File: config.mk
export PLATFORM = ihp-sg13g2
export DESIGN_NAME = matmul_operand_sequencer
export DESIGN_NICKNAME = d
export VERILOG_FILES = /design/src/rtl/matmul_operand_sequencer.sv
export SDC_FILE = /design/constraint.sdc
export NUM_CORES = 1
export LEC_CHECK = 0
export BUFFER_PORTS_ARGS = -buffer_cell sg13g2_buf_2
export CAP_MARGIN = 0
export CORE_UTILIZATION = 60
export CTS_BUF_LIST = sg13g2_buf_2
export DETAILED_ROUTE_END_ITERATION = 10
export PLACE_DENSITY = 0.85
export SLEW_MARGIN = 10
export SYNTH_ARGS = -nofsm -noshare
export SYNTH_HDL_FRONTEND = slang
export SYNTH_SLANG_ARGS = --single-unit
File: constraint.sdc
create_clock -name clk -period 5.8 [get_ports clk]
set_clock_uncertainty 0.1 [all_clocks]
set_input_delay 0.29 -clock clk [delete_from_list [all_inputs] [get_ports clk]]
set_output_delay 0.29 -clock clk [all_outputs]
set_load 0.02 [all_outputs]
File: src/rtl/matmul_operand_sequencer.sv
// Operand address sequencer for C = A*B over row-major A and B.
// Walks k innermost, then n, then m, using adder-only address stepping.
module matmul_operand_sequencer #(
  parameter int DIM_W  = 16,
  parameter int ADDR_W = 32
) (
  input  logic              clk,
  input  logic              rst_n,
  input  logic              start,
  input  logic [DIM_W-1:0]  dim_m,
  input  logic [DIM_W-1:0]  dim_k,
  input  logic [DIM_W-1:0]  dim_n,
  input  logic [ADDR_W-1:0] base_a,
  input  logic [ADDR_W-1:0] base_b,
  output logic              busy,
  output logic              done,
  output logic              out_valid,
  input  logic              out_ready,
  output logic [ADDR_W-1:0] addr_a,
  output logic [ADDR_W-1:0] addr_b,
  output logic [DIM_W-1:0]  row_idx,
  output logic [DIM_W-1:0]  col_idx,
  output logic              first_k,
  output logic              last_k
);

  typedef enum logic [1:0] {
    IDLE,
    RUN,
    FIN
  } state_t;

  localparam logic [DIM_W-1:0]  ONE_D = 1;
  localparam logic [ADDR_W-1:0] ONE_A = 1;

  state_t state, state_nx;

  logic [DIM_W-1:0]  m_dim, k_dim, n_dim;
  logic [DIM_W-1:0]  idx_m, idx_n, idx_k;
  logic [ADDR_W-1:0] base_b_q;
  logic [ADDR_W-1:0] row_a, col_b;
  logic [ADDR_W-1:0] a_q, b_q;
  logic [ADDR_W-1:0] k_step, n_step;

  logic run, xfer, job_ok;
  logic k_end, n_end, m_end;

  assign run    = (state == RUN);
  assign xfer   = run && out_ready;
  assign job_ok = (dim_m != '0) && (dim_k != '0) && (dim_n != '0);

  // Compare against dim-1 so a full-scale dimension never wraps the index.
  assign k_end = (idx_k == k_dim - ONE_D);
  assign n_end = (idx_n == n_dim - ONE_D);
  assign m_end = (idx_m == m_dim - ONE_D);

  assign k_step = ADDR_W'(k_dim);
  assign n_step = ADDR_W'(n_dim);

  assign busy      = run;
  assign out_valid = run;
  assign done      = (state == FIN);
  assign first_k   = run && (idx_k == '0);
  assign last_k    = run && k_end;
  assign addr_a    = a_q;
  assign addr_b    = b_q;
  assign row_idx   = idx_m;
  assign col_idx   = idx_n;

  always_ff @(posedge clk or posedge rst_n) begin
    if (rst_n) state <= IDLE;
    else       state <= state_nx;
  end

  always_comb begin
    state_nx = state;
    unique case (state)
      IDLE: if (start) state_nx = job_ok ? RUN : FIN;
      RUN:  if (xfer && k_end && n_end && m_end) state_nx = FIN;
      FIN:  state_nx = IDLE;
      default: state_nx = IDLE;
    endcase
  end

  // row_a tracks base_a + m*K, col_b tracks base_b + n.
  always_ff @(posedge clk or posedge rst_n) begin
    if (rst_n) begin
      m_dim    <= '0;
      k_dim    <= '0;
      n_dim    <= '0;
      idx_m    <= '0;
      idx_n    <= '0;
      idx_k    <= '0;
      base_b_q <= '0;
      row_a    <= '0;
      col_b    <= '0;
      a_q      <= '0;
      b_q      <= '0;
    end else if (state == IDLE && start && job_ok) begin
      m_dim    <= dim_m;
      k_dim    <= dim_k;
      n_dim    <= dim_n;
      idx_m    <= '0;
      idx_n    <= '0;
      idx_k    <= '0;
      base_b_q <= base_b;
      row_a    <= base_a;
      col_b    <= base_b;
      a_q      <= base_a;
      b_q      <= base_b;
    end else if (xfer) begin
      if (!k_end) begin
        idx_k <= idx_k + ONE_D;
        a_q   <= a_q + ONE_A;
        b_q   <= b_q + n_step;
      end else if (!n_end) begin
        idx_k <= '0;
        idx_n <= idx_n + ONE_D;
        a_q   <= row_a;
        b_q   <= col_b + ONE_A;
        col_b <= col_b + ONE_A;
      end else if (!m_end) begin
        idx_k <= '0;
        idx_n <= '0;
        idx_m <= idx_m + ONE_D;
        row_a <= row_a + k_step;
        a_q   <= row_a + k_step;
        b_q   <= base_b_q;
        col_b <= base_b_q;
      end
    end
  end

endmodule

==> results of run 1 <==
## cell usage in the layout (no fill, tap or decap), types with 27 or more instances in the layout
| cell type | count |
|---|---|
| sg13g2_a21o_1 | 52 |
| sg13g2_a21oi_1 | 99 |
| sg13g2_a22oi_1 | 43 |
| sg13g2_and2_1 | 77 |
| sg13g2_buf_1 | 177 |
| sg13g2_buf_2 | 297 |
| sg13g2_dfrbpq_1 | 258 |
| sg13g2_dlygate4sd3_1 | 115 |
| sg13g2_inv_1 | 104 |
| sg13g2_mux2_1 | 107 |
| sg13g2_nand2_1 | 238 |
| sg13g2_nand3_1 | 70 |
| sg13g2_nand4_1 | 31 |
| sg13g2_nor2_1 | 191 |
| sg13g2_nor2b_1 | 27 |
| sg13g2_nor3_1 | 57 |
| sg13g2_nor4_1 | 42 |
| sg13g2_o21ai_1 | 234 |
| sg13g2_xnor2_1 | 95 |
| sg13g2_xor2_1 | 92 |
## registers in the layout, summed over array words and instances (netlist names)
| signal | count |
|---|---|
| addr_b | 32 |
| state | 2 |
| row_idx | 16 |
| k_dim | 16 |
| row_a | 32 |
| base_b_q | 32 |
| col_idx | 16 |
| n_dim | 16 |
| m_dim | 16 |
| addr_a | 32 |
| col_b | 32 |
| idx_k | 16 |
## area by class of cell
class | count | share of cell area [%]
clock buffer | 81 | 2.04
sequential | 258 | 35.2
clock inverter | 31 | 0.490
multi-input combinational | 1615 | 46.9
timing repair buffer | 508 | 14.2
inverter | 77 | 1.17
## final timing paths
check	from	to	slack (ns)	cells after the start
min	rst_n	addr_a[22]	0.09	2
min in group clk	base_b_q[23]	base_b_q[23]	0.20	2
max in group asynchronous	rst_n	k_dim[4]	4.01	8
min reg2reg	base_b_q[23]	base_b_q[23]	0.20	2
max	k_dim[1]	addr_b[26]	2.01	16
max reg2reg	k_dim[1]	addr_b[26]	2.01	16
## per-layer routing
layer	GRT usage (%)	vias to the layer above	wire length (µm)
Metal1	-	8348	-
Metal2	34.5	8126	37500
Metal3	21.2	911	33500
Metal4	1.70	8	7030
Metal5	0	-	33
## cells by family after synthesis
logic type	count (synthesis)
mux	107
buf+inv	369
simple gates	867
flops	258
xor+xnor	187
compound gates	454
## repair_timing
| action | CTS | global route |
|---|---|---|
| gates resized for setup | 0 | 0 |
| hold endpoints to repair | 132 | 3 |
| hold buffers | 113 | 2 |
| endpoints found under the setup margin | 0 | 0 |
## power groups by stage
stage	registers (W)	logic, W	clock network [W]
global route	0.00278	0.000987	0.000838
finish	0.00277	0.000908	0.000760
floorplan	0.00279	0.000611	0
CTS	0.00276	0.000889	0.000741
detailed placement	0.00280	0.000836	0
global placement	0.00279	0.000805	0
## per-stage QoR
step	instances	worst slack [ns]	util [%]	hold WS [ns]
after floorplan	2242	0.844	-	0.164
after CTS	2568	2.14	67.2	0.000317
after global routing	2570	1.78	67.2	0.0183
after detailed placement	2343	2.14	62.0	0.183
final	2570	2.01	67.2	0.0936
after global placement	2343	2.42	62.0	0.171
## worst reg2reg max path, stage by stage (launching register included)
cell	delay, ns
sg13g2_dfrbpq_1	0.28
sg13g2_nor4_2	0.37
sg13g2_nand4_1	0.31
sg13g2_mux2_1	0.19
sg13g2_mux2_1	0.13
sg13g2_o21ai_1	0.16
sg13g2_nand4_1	0.44
sg13g2_nor4_2	0.26
sg13g2_nor2_1	0.11
sg13g2_buf_1	0.17
sg13g2_buf_1	0.22
sg13g2_buf_1	0.19
sg13g2_buf_1	0.19
sg13g2_buf_1	0.15
sg13g2_buf_1	0.17
sg13g2_o21ai_1	0.15
sg13g2_a221oi_1	0.07
==> results.txt, run 1 <==
The latest clock arrival within the worst-skew pair is ~0.51 ns. The number of antenna violations at the first check in global routing came to 0. The initial core utilization is approximately three fifths. The die is about 270 µm wide.

The worst-case vdd ir drop is about 0.0022 V. The synthesis-to-finish area growth is 11.0%. The simple-gate share of the synthesized area came out at 23.7%. The largest fanout of any net on the critical path is 8.

Registers take around 13000 µm². The number of slew-limit violations in the final report is 0. The checks that failed: fanout limit. After layout, the worst path uses approximately 65% of the clock period.

The maximum number of pins on one net before global-route repair came out at 17. For this run, the slowest stage of the critical path takes 0.44 ns. The flow inserted 0 tap cells. Summed over all nets, the half-perimeter wirelength after detailed placement is between 50000 and 60000 µm. The die is approximately 270 µm tall. The final routed wire length divided by cell count is ~30 µm. The type of the tightest min-delay check is primary input to async pin. The per-instance average area after synthesis is 14.4 µm². The cell area after placement is 33200 µm². The combined buffer and inverter count along the critical path is 6.

The die outline area is about 70000 µm². The xor/xnor share of the synthesized area is under 10%. At the pin with the least slew margin, the transition time is approximately 0.77 ns. The maximum level of the CTS H-tree came out at 4.

The max-fanout violation count came out at 1. The run finished, with violations left. The cell internal power dissipation came out at 0.00331 W. Of the cells placed in the final design, the portion with a size suffix greater than 1 is between 10% and 20%. The critical path is of the flop to flop type. The power density of the placed cells is between 100 and 150 nW/µm². The critical path data arrival time came out at slightly above 4 ns. Traced cell by cell, the critical path runs through nor4_2 > nand4_1 > mux2_1 > mux2_1 > o21ai_1 > nand4_1 > nor4_2 > nor2_1 > buf_1 > buf_1 > buf_1 > buf_1 > buf_1 > buf_1 > o21ai_1 > a221oi_1.

The number of hold violations in the final report is 0. The area of the multi-input gates is 16900 µm². The clock sink count is ~260.

The switching power is between 0.001 and 0.0015 W. The final-layout fill cell count came out at about 2600. The first global-routing pass estimated ~120000 µm of wire. The final period demand of the worst path is around 3.8 ns. The peak clock frequency supported by timing is 264 MHz.

The via count came out at approximately 17000. The count of max-cap constraint violations came out at 0. The share of the Yosys chip area taken by registers is 39.0%. Buffers added to address setup during post-CTS repair amount to 0.

The share of total power in combinational logic came out at between 20 and 25%. In this run switching power makes up 25.5% of total power. The number of nets in the synthesized netlist is about 2400.

The total of endpoints with negative setup slack in the final report came out at 0. The area fraction in compound gates after synthesis is 14.0%. The deepest clock path buffer count came out at 3. After synthesis, the most frequently instantiated cells are 258 x sg13g2_dfrbpq_1, 238 x sg13g2_nand2_1, 234 x sg13g2_o21ai_1. The cell sitting at the root of the clock tree is a sg13g2_buf_2.

The cell with the most instances after synthesis is sg13g2_dfrbpq_1. Counting stages on the worst path, the most repeated cell is sg13g2_buf_1. The synthesized design spends more area on one cell type than any other, namely sg13g2_dfrbpq_1. The clock network burns 17.1% of the power. For this design, the slowest cell found on the critical path is sg13g2_nand4_1. After synthesis, the largest family of logic cells by area is simple AND/OR/NAND/NOR gates.

The most instantiated flip-flop cell in the synthesis netlist is sg13g2_dfrbpq_1. The final instance area is about 36000 µm². ~220 I/O pins were placed. The number of nets in the layout is between 2000 and 3000. The power consumption is 0.00444 W. The number of CTS-inserted buffers came out at 77.

The leakage power figure is roughly 1300 nW. 0 antenna diodes ended up in the layout. The worst setup path is launched from a flop. The area of the mapped netlist is around 32000 µm². After detailed routing, the number of vias per cell comes to slightly below 7. Counting flops and latches in the post-synthesis netlist gives around 260. After synthesis, the cell types taking the most area are sg13g2_dfrbpq_1 39%, sg13g2_o21ai_1 6.6%, sg13g2_mux2_1 6.0%, sg13g2_nand2_1 5.3%, sg13g2_buf_1 4.8%. Global routing used between 10% and 20% of the available tracks. The number of warnings issued by yosys is 1. The global route total overflow is 0. The core region area came out at 53500 µm². The share of power burned in registers came out at between 60% and 70%. After detailed routing, the total wire length is ~78000 µm. The post-synthesis cell type count came out at 34.

The number of remaining DRC errors came out at 0. The via count of the first global-routing pass came to 16700. The number of nets still failing antenna checks after routing is 0. The clock-pin slew of the registers on the worst-case setup and hold paths came out at around 0.06 ns. The worst slew margin relative to its limit came out at between 60% and 70%. The global placer's final weighted congestion is between 0.5 and 0.6. Adding up every negative setup slack in the final design gives 0 ns. The number of iterations in the first detailed-routing pass came out at 5. Setup repair after global routing left no endpoint under its margin. The count of standard-cell rows is 61. The critical path's top delay family is simple AND/OR/NAND/NOR gates.

In this run the biggest area consumer among cell types represents just under 40% of the synthesized area. STA classifies the critical path endpoint as a flop. For the worst setup path, the data required time is 6.06 ns.

The number of buffers inserted by port buffering came out at roughly 220. The first routing iteration left between 1000 and 1500 violations. Measured against the total synthesized area, the mux share comes to between 5 and 6%. The count of mapped cells out of synthesis came out at ~2200. TritonCTS built the clock tree.
(Power assumes the default switching activity.)
==> run 2: changes to the inputs <==
- clock period: 5.8 -> 3.8 ns (I/O delays scaled with it)
==> run 2 against run 1 <==
- the run still ends with fanout limit unresolved
- die area unchanged
- critical path type is now flop to output port
- global-route usage about the same
- combinational power up 53%
- final cell count up 0.12%
- sequential cell count unchanged
==> results.txt, run 2 (synthesized netlist as in run 1, its figures left out) <==
The critical path in this run is classified as flop to output port. The overall track demand over capacity in global routing came to 14.0% (+0.042 points). The cts-stage hold buffer count is 116 (+2.7%). The post-layout worst setup margin is 0.441 ns (-1.57 ns). The final routed wire length divided by cell count came out at 30.7 µm (+0.87%). The count of cells along the worst hold path came out at 4. The max-fanout violation count is 1 (unchanged). The endpoint identified for the worst register-to-register timing path is row_a[28]. The maximum number of pins on one net before global-route repair is 17 (unchanged).

The initial core utilization came out at 60.6% (unchanged). In this run the most critical hold path is launched from dim_n[13]. The power density of the placed cells came to 189 nW/µm² (+53%). The checks that failed: fanout limit. The highest-delay cell along the critical path is sg13g2_nand4_1. The number of iterations in the first detailed-routing pass is 5 (unchanged). The clock sink count is 258 (unchanged). The count of standard-cell rows came out at 61 (unchanged). The leakage power figure came to 1320 nW (+0.84%). The worst-case vdd ir drop came out at 0.00593 V (+170%). The number of remaining DRC errors came out at 0 (unchanged). The deepest clock path buffer count is 3 (unchanged). The worst hold path terminates at n_dim[13].

The flow ran to the end, but the final reports show violations. The post-cts resize count is 0 (unchanged). The die outline area is 71500 µm² (unchanged).

The count of max-cap constraint violations is 0 (unchanged). The aggregate negative setup slack came out at 0 ns (unchanged). The latest clock arrival within the worst-skew pair is 0.51 ns (about the same).

The HPWL after detailed placement is 59000 µm (about the same). The final period demand of the worst path came out at ~3.4 ns. The largest fanout of any net on the critical path was 8 (unchanged).

The clock-pin slew of the registers on the worst-case setup and hold paths came out at 0.06 ns (about the same). Among cell families on the critical path, the largest total delay comes from simple AND/OR/NAND/NOR gates. The number of slew-limit violations in the final report came out at 0 (unchanged).

The total routed wirelength came out at 78900 µm (+0.99%). The number of hold violations in the final report is 0 (unchanged). Of the available clock period, the critical path in the final layout requires 88.4%. In the layout the commonest cells are 299 x sg13g2_buf_2, 258 x sg13g2_dfrbpq_1, 238 x sg13g2_nand2_1. In this run the worst hold path is classified as primary input to flop.

The critical path data arrival time came out at 3.07 ns (-0.97 ns). The global route total overflow is 0 (unchanged). The number of antenna repair diodes came to 0 (unchanged). Setup repair after global routing left no endpoint under its margin. The via count of the first global-routing pass was 17000 (+1.8%). The combined buffer and inverter count along the critical path came out at 3 (-3). The total of endpoints with negative setup slack in the final report is 0 (unchanged). The number of design-rule violations left by the first detailed-router iteration is 1334 (+6.6%). The width of the die is 267 µm (unchanged). The pin slew with the least headroom to its limit is 0.705 ns (-0.0691 ns).

The number of buffers inserted by port buffering came to 216 (unchanged). The worst setup path is captured at an output port. The buffers inserted during post-CTS setup optimization came out at 0 (unchanged). The share of post-route cells with drive strength above 1 is 12.1% (-0.014 points). The via count is 17500 (+0.80%).

The global-route wire length before repair was 119000 µm (+0.46%). The largest incremental delay on the critical path came out at 0.42 ns (-0.02 ns). The maximum level of the CTS H-tree is 4 (unchanged).

The number of nets still failing antenna checks after routing came out at 0 (unchanged). The pre-CTS setup slack came out at 0.584 ns (-1.56 ns). The tap cell instance count came out at 0 (unchanged). The synthesis-to-finish area growth is 11.1% (about the same). The peak clock frequency supported by timing is 298 MHz. The via count normalized by instance count came out at 6.81 (+0.69%). Leaving out fill and tap cells, the most frequent cell in the layout is sg13g2_buf_2. The number of nets in the layout came to 2661 (+0.30%). The worst reg-to-reg setup slack came out at 0.48 ns (-1.53 ns). The clock root buffer is sg13g2_buf_2. The worst slew margin relative to its limit came out at 71.9% (+2.8 points). The number of CTS-inserted buffers came out at 80 (+3.9%).

The CTS tree is done. The worst setup path is launched from a flop. The global placer's final weighted congestion came out at 0.550 (-0.45%). The I/O pin count is 217 (unchanged). The launch instance of the worst register-to-register path is k_dim[1]. The cell depth of the worst flop-to-flop path was 13 (-3). The vertical die dimension is 267 µm (unchanged).

The core region area is 53500 µm² (unchanged). The required time of the critical path came out at 3.51 ns (-2.55 ns). Walking the worst path, the cells encountered are nor4_2 > nand4_1 > mux2_1 > mux2_1 > o21ai_1 > nand4_1 > buf_1 > buf_1 > nor2_1 > buf_2. The number of antenna violations at the first check in global routing came out at 0 (unchanged).
run 2: changes by cell type in the layout (fill, tap and decap cells not counted):
cell and delta:
sg13g2_buf_2 +2, sg13g2_buf_1 +2, sg13g2_dlygate4sd3_1 +1, sg13g2_inv_2 -2
run 2: through the flow:
| stage | util (%) | power (W) | area, µm² | std cells | hold WS [ns] |
|---|---|---|---|---|---|
| floorplan | - | 0.00516 | 32400 | 2242 | 0.164 |
| global placement | 62.1 | 0.00549 | 33200 | 2347 | 0.173 |
| detailed placement | 62.1 | 0.00555 | 33200 | 2347 | 0.179 |
| CTS | 67.3 | 0.00672 | 36000 | 2573 | 0.128 |
| global route | 67.3 | 0.00703 | 36000 | 2573 | 0.0712 |
| finish | 67.3 | 0.00679 | 36000 | 2573 | 0.149 |
run 2: area by class of cell:
cell class | count | area (µm²)
fillers | 2516 | 17500
multi-input cells | 1615 | 16900
flip-flops and latches | 258 | 12600
repair buffers | 513 | 5170
clock buffers | 81 | 735
inverters | 77 | 421
clock inverters | 29 | 160
run 2: how the worst max path moves through the flow:
stage / cells after the start / slack [ns] / from / end
6_report: 10 / 0.44 / k_dim[1] / last_k
5_1_grt: 10 / 0.16 / k_dim[1] / last_k
4_1_cts: 10 / 0.52 / k_dim[1] / last_k
3_5_place_dp: 12 / 0.58 / n_dim[1] / row_a[29]
3_3_place_gp: 12 / 0.70 / n_dim[1] / row_a[28]
2_1_floorplan: 1 / 1.10 / rst_n / addr_a[0]
run 2: worst reg2reg max path, stage by stage, from the launching register on:
cell and delay [ns]:
sg13g2_dfrbpq_1 0.27, sg13g2_nor4_2 0.36, sg13g2_nand4_1 0.35, sg13g2_mux2_1 0.20
sg13g2_mux2_1 0.12, sg13g2_o21ai_1 0.16, sg13g2_nand4_1 0.12, sg13g2_buf_1 0.23
sg13g2_or3_1 0.23, sg13g2_a221oi_1 0.45, sg13g2_buf_1 0.26, sg13g2_nand3_1 0.13
sg13g2_xor2_1 0.13, sg13g2_o21ai_1 0.09
run 2: routing by layer:
metal | vias to the layer above | part of all wire (%) | GRT usage (%) | wire (µm)
Metal3 | 1000 | 42 | 20.8 | 33200
Metal1 | 8375 | - | - | -
Metal4 | 12 | 9.9 | 2.37 | 7830
Metal5 | - | 0.12 | 0.0143 | 95
Metal2 | 8146 | 48 | 34.5 | 37800
run 2: report_power, final:
group | internal [W] | total, W | switching, W
logic | 0.000645 | 0.00139 | 0.000746
registers | 0.00396 | 0.00423 | 0.000265
clock network | 0.000441 | 0.00117 | 0.000724
==> run 3: changes to the inputs <==
- PLACE_DENSITY: 0.85 -> 0.83
==> run 3 against run 2 <==
- the run still ends with fanout limit unresolved
- sequential cell count unchanged
- via count down 0.60%
- clock power about the same
==> results.txt, run 3 (synthesized netlist as in run 1, its figures left out) <==
The flow ran to the end, but the final reports show violations. The final reports fail on fanout limit. The number of nets in the layout came out at 2662 (+0.038%). The pin slew with the least headroom to its limit is 0.750 ns (+0.0446 ns). The worst-case vdd ir drop came to 0.0211 V (+250%). The total routed wirelength is 77100 µm (-2.2%).

The deepest clock path buffer count came out at 3 (unchanged). The type of the tightest min-delay check is primary input to flop. The total of endpoints with negative setup slack in the final report came to 0 (unchanged). The max-fanout violation count is 1 (unchanged).

The number of cells in the finished layout apart from fillers is 2578 (+0.19%). Walking the worst path, the cells encountered are or4_1 > nor4_2 > nand2_2 > or4_1 > xnor2_1 > or4_1 > nor4_2 > nor2_1 > buf_1 > buf_1 > buf_1 > nand4_1 > xor2_1 > nor2_1. The number of iterations in the first detailed-routing pass is 5 (unchanged). The number of CTS-inserted buffers is 79 (-1.3%). The count of max-cap constraint violations came to 0 (unchanged). The kind of cell with the highest combined delay along the critical path is simple AND/OR/NAND/NOR gates. The power density of the placed cells is 189 nW/µm² (+0.19%). The combined buffer and inverter count along the critical path is 3 (unchanged). The buffers inserted during post-CTS setup optimization came out at 0 (unchanged). The global placer's final weighted congestion came out at 0.540 (-1.7%). The endpoint of the worst register-to-register path is idx_k[5].

The largest fanout of any net on the critical path is 8 (unchanged). The count of cells along the worst hold path came to 4 (unchanged). The number of remaining DRC errors came out at 0 (unchanged). The number of antenna repair diodes is 0 (unchanged). The number of design-rule violations left by the first detailed-router iteration was 1456 (+9.1%). The power consumption came out at 0.00681 W (+0.28%). The worst setup path is captured at a flop. The HPWL after detailed placement is 58200 µm (-1.4%). The maximum number of pins on one net before global-route repair came out at 17 (unchanged). The post-cts resize count was 0 (unchanged). The worst reg-to-reg setup slack is 0.59 ns (+0.11 ns). The path with the worst hold slack has its endpoint at row_a[24]. The total instance count after detailed placement was 2350 (+0.13%). The core region area came out at 53500 µm² (unchanged). Setup repair after global routing left no endpoint under its margin. The number of slew-limit violations in the final report is 0 (unchanged).

The peak clock frequency supported by timing was 312 MHz (+4.7%). The global-route wire length before repair came out at 118000 µm (-1.1%). The required time of the critical path was 4.08 ns (+0.57 ns). The vertical die dimension came out at 267 µm (unchanged).

The initial core utilization came to 60.6% (unchanged). The leakage power figure is 1290 nW (-2.6%). The number of antenna violations at the first check in global routing is 1 (+1). The latest clock arrival within the worst-skew pair is 0.52 ns (about the same).

The launch instance of the worst register-to-register path is n_dim[1]. Leaving out fill and tap cells, the most frequent cells in the layout are 298 x sg13g2_buf_2, 258 x sg13g2_dfrbpq_1, 238 x sg13g2_nand2_1. The count of standard-cell rows is 61 (unchanged). The cell depth of the worst flop-to-flop path is 14 (+1). The via count normalized by instance count came to 6.76 (-0.79%).

The critical path in this run is classified as flop to flop. The cell sitting at the root of the clock tree is a sg13g2_buf_2. The via count was 17400 (-0.60%).

The share of the clock period used by the worst path after layout was 84.4% (-3.9 points). The cts-stage hold buffer count is 115 (-0.86%). The share of post-route cells with drive strength above 1 came out at 12.3% (+0.21 points). The clock-pin slew of the registers on the worst-case setup and hold paths came to 0.07 ns (about the same).

The clock sink count came out at 258 (unchanged). The final period demand of the worst path was 3.21 ns (-0.150 ns). The number of hold violations in the final report is 0 (unchanged). The overall track demand over capacity in global routing came out at 13.8% (-0.22 points). The number of nets still failing antenna checks after routing is 0 (unchanged). The area of the multi-input gates came to 16900 µm² (unchanged). The final-layout fill cell count was 2632 (+4.6%).

The die outline area came to 71500 µm² (unchanged). The worst slew margin relative to its limit is 70.1% (-1.8 points). The maximum level of the CTS H-tree came out at 4 (unchanged).

The beginning of the worst hold path is base_a[24]. The synthesis-to-finish area growth is 11.2% (about the same). The global route total overflow was 0 (unchanged). The width of the die is 267 µm (unchanged). The I/O pin count is 217 (unchanged). The sequential cell area came out at 12600 µm² (unchanged). The aggregate negative setup slack is 0 ns (unchanged). The critical path launch point type is a flop. Among all stages on the critical path, the largest delay is contributed by sg13g2_or4_1. The critical path data arrival time is 3.49 ns (+0.42 ns). The worst hold slack across all endpoints came out at 0.111 ns (-0.0384 ns). The via count of the first global-routing pass is 16800 (-1.1%). The number of buffers inserted by port buffering came out at 216 (unchanged). TritonCTS built the clock tree.

The largest incremental delay on the critical path came out at 0.32 ns (-0.10 ns). The tap cell instance count came out at 0 (unchanged). The final design utilization was 67.4% (about the same). The final routed wire length divided by cell count came to 29.9 µm (-2.4%). The library cell used most frequently in the layout, excluding fill and tap cells, is sg13g2_buf_2.
-- run 3: layout make-up --
cell class                      count  share of cell area, %
Multi-Input combinational cell   1615                   46.8
Sequential cell                   258                   35.1
Timing Repair Buffer              515                   14.4
Clock buffer                       81                   2.04
Inverter                           77                   1.17
Clock inverter                     32                  0.524
-- run 3: worst max path at each step --
stage          startpoint         to  slack, ns  depth (start not counted)
2_1_floorplan       rst_n  addr_a[0]       1.10                          1
3_3_place_gp     k_dim[1]   idx_k[5]       0.85                         15
3_5_place_dp     n_dim[1]   idx_k[5]       0.68                         14
4_1_cts          n_dim[1]   idx_k[5]       0.64                         14
5_1_grt          k_dim[1]   idx_k[4]       0.37                         15
6_report         n_dim[1]   idx_k[5]       0.59                         14
-- run 3: metal layers --
layer	vias up	wire length, µm	GRT usage [%]
Metal1	8360	-	-
Metal2	8188	37300	34.1
Metal4	10	6620	1.77
Metal3	870	33200	20.9
Metal5	-	72	0
-- run 3: where the power goes --
group	internal [W]	total, W	switching [W]
sequential	0.00396	0.00422	0.000263
combinational	0.000644	0.00138	0.000734
clock	0.000447	0.00120	0.000754
total	0.00505	0.00681	0.00175
-- run 3: worst min-delay path, delay by kind of cell --
family                 cells  cell delay (ns)
AND/OR/NAND/NOR            1             0.03
buffers and inverters      2             0.44
AO/OA/AOI/OAI              1             0.04
-- run 3: metrics by stage --
stage          area [µm²]  setup WS, ns
2_1_floorplan       32400          1.10
3_3_place_gp        33200         0.846
3_5_place_dp        33200         0.677
4_1_cts             36000         0.642
5_1_grt             36000         0.374
6_report            36000         0.591
